[config.mk]
export PLATFORM = asap7
export DESIGN_NAME = pc_predict_flat
export DESIGN_NICKNAME = d
export VERILOG_FILES = /design/src/rtl/pc_pkg.sv /design/src/rtl/pc_predict_if.sv /design/src/rtl/pc_btb.sv /design/src/rtl/pc_predict.sv /design/src/flat_wrapper.sv
export SDC_FILE = /design/constraint.sdc
export NUM_CORES = 2
export LEC_CHECK = 0
export BUFFER_PORTS_ARGS = -buffer_cell BUFx2_ASAP7_75t_R
export CAP_MARGIN = 20
export CORE_ASPECT_RATIO = 0.5
export CORE_MARGIN = 1
export CORE_UTILIZATION = 63
export CORNER = TC
export DETAILED_ROUTE_END_ITERATION = 7
export GPL_TIMING_DRIVEN = 0
export PLACE_DENSITY = 0.87
export SLEW_MARGIN = 20
export SYNTH_ARGS = -nofsm -noshare
export SYNTH_HDL_FRONTEND = slang
export SYNTH_SLANG_ARGS = --single-unit
[constraint.sdc]
# times in ps, capacitances in fF
create_clock -name clock -period 715 [get_ports clock]
set_input_delay 0 -clock clock [delete_from_list [all_inputs] [get_ports clock]]
set_output_delay 0 -clock clock [all_outputs]
set_load 2 [all_outputs]
[src/rtl/pc_pkg.sv]
// Shared types and constants for the fetch PC unit and its branch target buffer.
// Latency: n/a (declarations only).
// Backpressure: n/a.
// Optional feature macro: PC_BHT_EN adds a 2-bit saturating direction counter per BTB entry.
package pc_pkg;

    // Widest address the BTB entry record can hold; XLEN of the users must not exceed it.
    localparam int PC_XLEN = 32;

    // Fall-through increments for compressed / standard instructions.
    localparam int INC_RVC = 2;
    localparam int INC_STD = 4;

    // Two-bit direction counter encodings.
    localparam logic [1:0] SNT = 2'b00;
    localparam logic [1:0] WNT = 2'b01;
    localparam logic [1:0] WT  = 2'b10;
    localparam logic [1:0] ST  = 2'b11;

    function automatic logic [1:0] ctr_inc(input logic [1:0] ctr);
        return (ctr == ST) ? ST : ctr + 2'd1;
    endfunction

    function automatic logic [1:0] ctr_dec(input logic [1:0] ctr);
        return (ctr == SNT) ? SNT : ctr - 2'd1;
    endfunction

    // One BTB slot. The tag is kept zero-extended to the full record width so
    // that any DEPTH can share the same record layout.
    typedef struct packed {
        logic               valid;
`ifdef PC_BHT_EN
        logic [1:0]         ctr;
`endif
        logic [PC_XLEN-1:0] tag;
        logic [PC_XLEN-1:0] target;
    } btb_entry_t;

endpackage

[src/rtl/pc_predict_if.sv]
// Fetch/execute-facing signal bundle of the PC unit.
// Latency: n/a (wiring only); pc is registered, npc/pred_taken are combinational.
// Backpressure: none; pause stalls the PC, update inputs are single-cycle qualified by upd_valid.
// master: pipeline side (drives control/updates, reads pc/npc/pred_taken).
// slave : pc_predict.
interface pc_predict_if #(
    parameter int XLEN = 32
);
    logic            pause;
    logic            rvc;
    logic            flush;
    logic            redirect;
    logic [XLEN-1:0] redirect_pc;
    logic            upd_valid;
    logic [XLEN-1:0] upd_pc;
    logic [XLEN-1:0] upd_target;
    logic            upd_taken;
    logic [XLEN-1:0] pc;
    logic [XLEN-1:0] npc;
    logic            pred_taken;

    modport master (
        output pause, rvc, flush, redirect, redirect_pc,
        output upd_valid, upd_pc, upd_target, upd_taken,
        input  pc, npc, pred_taken
    );

    modport slave (
        input  pause, rvc, flush, redirect, redirect_pc,
        input  upd_valid, upd_pc, upd_target, upd_taken,
        output pc, npc, pred_taken
    );
endinterface

[src/rtl/pc_btb.sv]
// Direct-mapped branch target buffer: combinational lookup, single-port update, bulk flush.
// Latency: lookup 0 cycles; updates/flush visible to the lookup one edge later (no bypass).
// Backpressure: none; an update is accepted every cycle upd_valid is high.
// Ports: clock, reset (async active-low), flush, lk_pc -> predict/target,
//        upd_valid/upd_pc/upd_target/upd_taken (resolved branch outcome).
// Optional feature macro: PC_BHT_EN gates predictions with a 2-bit saturating counter.
module pc_btb
    import pc_pkg::*;
#(
    parameter int XLEN  = 32,
    parameter int DEPTH = 16
) (
    input  logic            clock,
    input  logic            reset,
    input  logic            flush,
    input  logic [XLEN-1:0] lk_pc,
    output logic            predict,
    output logic [XLEN-1:0] target,
    input  logic            upd_valid,
    input  logic [XLEN-1:0] upd_pc,
    input  logic [XLEN-1:0] upd_target,
    input  logic            upd_taken
);

    localparam int IDX = $clog2(DEPTH);

    btb_entry_t mem [DEPTH];

    logic [IDX-1:0]     lk_idx;
    logic [IDX-1:0]     up_idx;
    logic [PC_XLEN-1:0] lk_tag;
    logic [PC_XLEN-1:0] up_tag;
    logic [PC_XLEN-1:0] up_tgt;
    logic               lk_hit;
    logic               up_hit;
    btb_entry_t         lk_ent;
    btb_entry_t         new_ent;

    // Bit 0 never participates: instructions are at least halfword aligned.
    assign lk_idx = lk_pc[IDX:1];
    assign up_idx = upd_pc[IDX:1];
    assign lk_tag = PC_XLEN'(lk_pc[XLEN-1:IDX+1]);
    assign up_tag = PC_XLEN'(upd_pc[XLEN-1:IDX+1]);
    assign up_tgt = PC_XLEN'({upd_target[XLEN-1:1], 1'b0});

    assign lk_ent = mem[lk_idx];
    assign lk_hit = lk_ent.valid && (lk_ent.tag == lk_tag);
    assign up_hit = mem[up_idx].valid && (mem[up_idx].tag == up_tag);
    assign target = lk_ent.target[XLEN-1:0];

`ifdef PC_BHT_EN
    assign predict = lk_hit && lk_ent.ctr[1];
`else
    assign predict = lk_hit;
`endif

    // Fresh allocation for a taken branch that missed.
    always_comb begin
        new_ent        = '0;
        new_ent.valid  = 1'b1;
        new_ent.tag    = up_tag;
        new_ent.target = up_tgt;
`ifdef PC_BHT_EN
        new_ent.ctr    = WT;
`endif
    end

    always_ff @(posedge clock or negedge reset) begin
        if (!reset) begin
            for (int i = 0; i < DEPTH; i++) begin
                mem[i] <= '0;
`ifdef PC_BHT_EN
                mem[i].ctr <= WNT;
`endif
            end
        end else if (flush) begin
            // Flush beats a same-cycle update: nothing is allocated.
            for (int i = 0; i < DEPTH; i++) begin
                mem[i].valid <= 1'b0;
            end
        end else if (upd_valid) begin
            if (upd_taken) begin
                if (up_hit) begin
                    mem[up_idx].target <= up_tgt;
`ifdef PC_BHT_EN
                    mem[up_idx].ctr <= ctr_inc(mem[up_idx].ctr);
`endif
                end else begin
                    mem[up_idx] <= new_ent;
                end
            end else if (up_hit) begin
`ifdef PC_BHT_EN
                // Entry stays valid; the counter alone stops the prediction.
                mem[up_idx].ctr <= ctr_dec(mem[up_idx].ctr);
`else
                mem[up_idx].valid <= 1'b0;
`endif
            end
        end
    end

endmodule

[src/rtl/pc_predict.sv]
// Fetch PC register with BTB-based next-PC prediction (redirect > prediction > fall-through).
// Latency: pc is registered (npc loaded next edge); npc and pred_taken are combinational.
// Backpressure: pause holds pc; redirect still loads on the next edge even while paused.
// Ports: clock, reset (async active-low), bus (pc_predict_if.slave: pause, rvc, flush,
//        redirect/redirect_pc, upd_* update channel, pc/npc/pred_taken outputs).
// Optional feature macro: PC_BHT_EN (2-bit direction counters in the BTB).
module pc_predict
    import pc_pkg::*;
#(
    parameter int              XLEN  = 32,
    parameter logic [XLEN-1:0] RESET = '0,
    parameter int              DEPTH = 16
) (
    input  logic         clock,
    input  logic         reset,
    pc_predict_if.slave  bus
);

    logic [XLEN-1:0] pc_q;
    logic [XLEN-1:0] npc_d;
    logic [XLEN-1:0] seq_pc;
    logic [XLEN-1:0] btb_target;
    logic            btb_predict;

    pc_btb #(
        .XLEN  (XLEN),
        .DEPTH (DEPTH)
    ) u_btb (
        .clock      (clock),
        .reset      (reset),
        .flush      (bus.flush),
        .lk_pc      (pc_q),
        .predict    (btb_predict),
        .target     (btb_target),
        .upd_valid  (bus.upd_valid),
        .upd_pc     (bus.upd_pc),
        .upd_target (bus.upd_target),
        .upd_taken  (bus.upd_taken)
    );

    // Fall-through wraps modulo 2^XLEN.
    assign seq_pc = pc_q + (bus.rvc ? XLEN'(INC_RVC) : XLEN'(INC_STD));

    always_comb begin
        npc_d = seq_pc;
        if (bus.redirect) begin
            npc_d = {bus.redirect_pc[XLEN-1:1], 1'b0};
        end else if (btb_predict) begin
            npc_d = btb_target;
        end
    end

    always_ff @(posedge clock or negedge reset) begin
        if (!reset) begin
            pc_q <= RESET;
        end else if (bus.redirect || !bus.pause) begin
            pc_q <= npc_d;
        end
    end

    assign bus.pc         = pc_q;
    assign bus.npc        = npc_d;
    assign bus.pred_taken = btb_predict;

endmodule
[src/flat_wrapper.sv]
// flat-port wrapper written by rule: the top's interface ports become plain ports
module pc_predict_flat import pc_pkg::*;
#(
    parameter int              XLEN  = 32,
    parameter logic [XLEN-1:0] RESET = '0,
    parameter int              DEPTH = 16
)
  (clock, reset, bus_pause, bus_rvc, bus_flush, bus_redirect, bus_redirect_pc, bus_upd_valid, bus_upd_pc, bus_upd_target, bus_upd_taken, bus_pc, bus_npc, bus_pred_taken);
  pc_predict_if #(.XLEN(XLEN)) bus_i ();
  input  logic clock;
  input  logic reset;
  input wire logic [$bits(bus_i.pause)-1:0] bus_pause;
  input wire logic [$bits(bus_i.rvc)-1:0] bus_rvc;
  input wire logic [$bits(bus_i.flush)-1:0] bus_flush;
  input wire logic [$bits(bus_i.redirect)-1:0] bus_redirect;
  input wire logic [$bits(bus_i.redirect_pc)-1:0] bus_redirect_pc;
  input wire logic [$bits(bus_i.upd_valid)-1:0] bus_upd_valid;
  input wire logic [$bits(bus_i.upd_pc)-1:0] bus_upd_pc;
  input wire logic [$bits(bus_i.upd_target)-1:0] bus_upd_target;
  input wire logic [$bits(bus_i.upd_taken)-1:0] bus_upd_taken;
  output wire logic [$bits(bus_i.pc)-1:0] bus_pc;
  output wire logic [$bits(bus_i.npc)-1:0] bus_npc;
  output wire logic [$bits(bus_i.pred_taken)-1:0] bus_pred_taken;
  assign bus_i.pause = bus_pause;
  assign bus_i.rvc = bus_rvc;
  assign bus_i.flush = bus_flush;
  assign bus_i.redirect = bus_redirect;
  assign bus_i.redirect_pc = bus_redirect_pc;
  assign bus_i.upd_valid = bus_upd_valid;
  assign bus_i.upd_pc = bus_upd_pc;
  assign bus_i.upd_target = bus_upd_target;
  assign bus_i.upd_taken = bus_upd_taken;
  assign bus_pc = bus_i.pc;
  assign bus_npc = bus_i.npc;
  assign bus_pred_taken = bus_i.pred_taken;
  pc_predict #(.XLEN(XLEN), .RESET(RESET), .DEPTH(DEPTH)) u_core (.clock(clock), .reset(reset), .bus(bus_i));
endmodule
==> impl_metrics.env <==
export IMPL_outcome="complete, but fails checks"
export IMPL_failed_checks="setup timing"
export IMPL_postPlaceCellArea_um2=973
export IMPL_drt_first_pass_iters=7
export IMPL_worst_slew_pin_slew_ps=214
export IMPL_synthArstFlopShare_pct=100
export IMPL_fin_nets=8588
export IMPL_clock_path_buffers=3
export IMPL_dp_hpwl_um=25900
export IMPL_syn_inst=6827
export IMPL_die_x_um=55.6
export IMPL_yosys_warnings=1
export IMPL_core_um2=1420
export IMPL_port_buffers=152
export IMPL_crit_fanout=10
export IMPL_n_antenna_cell=0
export IMPL_worstPathArrival_ps=721
export IMPL_hold_slack_ps=9.54
export IMPL_htreeDepth=2
export IMPL_initial_utilization_pct=63.8
export IMPL_yosysSeqAreaShare_pct=40.9
export IMPL_slew_headroom_pct=33.2
export IMPL_m2_usage_pct=49.3
export IMPL_grt_pass1_wl_um=48700
export IMPL_cap_viol_max_count=0
export IMPL_slew_violations=0
export IMPL_ant_nets=0
export IMPL_drc=0
export IMPL_power_density_nw_per_um2=5060
export IMPL_syn2layout_area_growth_pct=14.5
export IMPL_syn_area_um2=905
export IMPL_io_pins=169
export IMPL_cpPeakStageDelay_ps=57
export IMPL_final_common_cell="BUFx2"
export IMPL_synth_cell_type_count=46
export IMPL_fp_dieArea_um2=1600
export IMPL_final_period_utilization_pct=101
export IMPL_globalplace_congestion=0.822
export IMPL_drive_gt1_share_pct=28.5
export IMPL_cts_tree="built"
export IMPL_grt_max_degree=83
export IMPL_wl_per_cell_um=4.14
export IMPL_critPathLaunchType="register"
export IMPL_design_area_um2=1040
export IMPL_grt_total_usage_pct=26.1
export IMPL_fmax_ghz=1.39
export IMPL_cp_common_cell="BUFx3"
export IMPL_vias=86000
export IMPL_clock_sinks=976
export IMPL_cp_end_kind="primary output"
export IMPL_overflow=0
export IMPL_final_cell_mix="BUFx2, AO21x1, DFFASRHQNx1, TIEHIx1, NAND2x1"
export IMPL_top_usage_layer="M2"
export IMPL_hold_violations=0
export IMPL_crit_chain="BUFx3 -> BUFx3 -> BUFx3 -> AND2x2 -> AO21x1 -> AO22x1 -> AO221x1 -> NAND2x1 -> AND4x1 -> AND4x2 -> NAND3x1 -> INVx1 -> BUFx3 -> BUFx3 -> AOI21x1 -> OA22x2 -> BUFx2"
export IMPL_numCtsBuffers=47
export IMPL_max_vdd_ir_drop_mv=3.00
export IMPL_synth_seq_cells=976
export IMPL_vias_per_cell=9.76
export IMPL_period_needed_ps=721
export IMPL_initialDrtViolationCount=3617
export IMPL_p_leak_nw=743
export IMPL_n_fill_cell=6859
export IMPL_m4_usage_pct=20.4
export IMPL_cts_root_buffer="BUFx16f"
export IMPL_cp_num_buf_inv=7
export IMPL_grtUsagem3_pct=48.4
export IMPL_critical_path_class="reg -> out"
export IMPL_ys_dominant_reg_cell="DFFASRHQNx1"
export IMPL_worst_path_dominant_cell_family="buffers and inverters"
export IMPL_crit_path_top_delay_cell="DFFASRHQNx1"
export IMPL_avgSynthCellArea_um2=0.133
export IMPL_rsz0062_at_grt="yes"
export IMPL_worst_endpoint_required_ps=715
export IMPL_clk_latency_ps=103
export IMPL_tns_ps=-6.48
export IMPL_die_height_um=28.8
export IMPL_fin_worst_skew_ps=15.9
export IMPL_hold_path_class="in -> reg"
export IMPL_drt_total_wl_um=36500
export IMPL_setup_viol=1
export IMPL_clk_pin_slew_ps=18
export IMPL_post_route_util_pct=73.1
export IMPL_fin_ws_ps=-6.48
export IMPL_rows=98
export IMPL_grt_pass1_vias=70100
[synth_stat cells (17+ instances only)]
library cell,n,area (um2)
AND2x2,172,15.0
AND3x1,354,31.0
AND4x1,44,4.49
AND5x1,26,3.03
AO211x2,17,3.97
AO21x1,1097,96.0
AO21x2,37,3.78
AO221x1,18,2.62
AO22x1,38,4.99
AO32x1,23,2.68
AO33x2,18,2.62
AOI211x1,23,4.02
AOI21x1,333,38.8
AOI22x1,26,3.79
BUFx2,564,41.1
BUFx3,61,5.34
BUFx4f,18,2.10
BUFx6f,17,2.48
DFFASRHQNx1,976,370
INVx1,525,23.0
NAND2x1,636,55.6
NOR2x1,594,52.0
NOR3x1,31,4.97
OA211x2,527,61.5
OA21x2,105,10.7
OA22x2,20,2.92
OAI21x1,72,8.40
OR2x2,67,5.86
OR3x1,219,19.2
OR4x1,55,5.61
OR5x1,22,2.57
XNOR2x2,40,6.42
[cell type report]
class | instances | area (um2) | area share, %
flip-flops and latches | 976 | 370 | 35.7
well taps | 296 | 8.63 | 0.833
clock inverters | 24 | 3.92 | 0.379
clock buffers | 63 | 22.9 | 2.21
inverters | 528 | 23.2 | 2.24
repair buffers | 634 | 51.7 | 4.99
plain buffers | 662 | 52.9 | 5.11
tie cells | 976 | 42.7 | 4.12
multi-input cells | 4659 | 460 | 44.4
[what timing repair did]
item                                    4_1_cts  5_1_grt
endpoints found under the setup margin       32        4
hold endpoints to repair                   1253        0
pin swaps                                     1        1
setup buffers                                 1        0
hold buffers                                466        0
[through the flow]
| stage | std cells | worst slack, ps | total power, mW |
|---|---|---|---|
| floorplan | 7802 | 199 | 3.37 |
| global placement | 8250 | -1189 | 3.77 |
| detailed placement | 8263 | 43.2 | 3.74 |
| CTS | 8816 | 0.451 | 5.11 |
| global route | 8818 | -0.919 | 5.27 |
| finish | 8818 | -6.48 | 5.24 |
[where the power goes]
group	internal (mW)	switching (mW)
clock network	0.738	0.625
registers	1.81	0.294
logic	0.832	0.939
total	3.38	1.86
[path summary, 6_finish.rpt]
check,end,cells after the start,from,slack (ps)
min in group asynchronous,u_core.u_btb.mem[138],8,reset,25
setup / recovery,bus_npc[1],17,u_core.bus.pc[1],-6
hold / removal,u_core.bus.pc[1],7,bus_rvc,10
setup reg to reg,u_core.bus.pc[10],17,u_core.bus.pc[1],86
hold reg to reg,u_core.u_btb.mem[175],1,u_core.u_btb.mem[175],64
max in group asynchronous,u_core.u_btb.mem[114],11,reset,377
[flip-flops by register name, summed over array words and instances, names as in the netlist]
name / flops
u_core.u_btb.mem: 944
u_core.bus.pc: 32
[worst register-to-register path: cells and delay by family (launching register included)]
kind	cells	stage delay, ps
simple gates	5	174
flops	1	57
buf+inv	7	227
compound gates	5	151
[metal layers]
metal | part of all wire [%] | vias to the layer above | wire length, um
M7 | 0.18 | - | 67
M6 | 1.8 | 31 | 671
M5 | 8.9 | 617 | 3250
M4 | 26 | 3286 | 9400
M3 | 42 | 13500 | 15500
M2 | 21 | 42800 | 7630
M1 | - | 25800 | -
[cells by family after synthesis]
group	count (synthesis)	share of synthesized area (%)
AO/OA/AOI/OAI	2371	27.6
buffers and inverters	1191	8.28
XOR/XNOR	41	0.728
flip-flops	976	40.9
other	1	0.00483
AND/OR/NAND/NOR	2247	22.5
(Power assumes the default switching activity.)
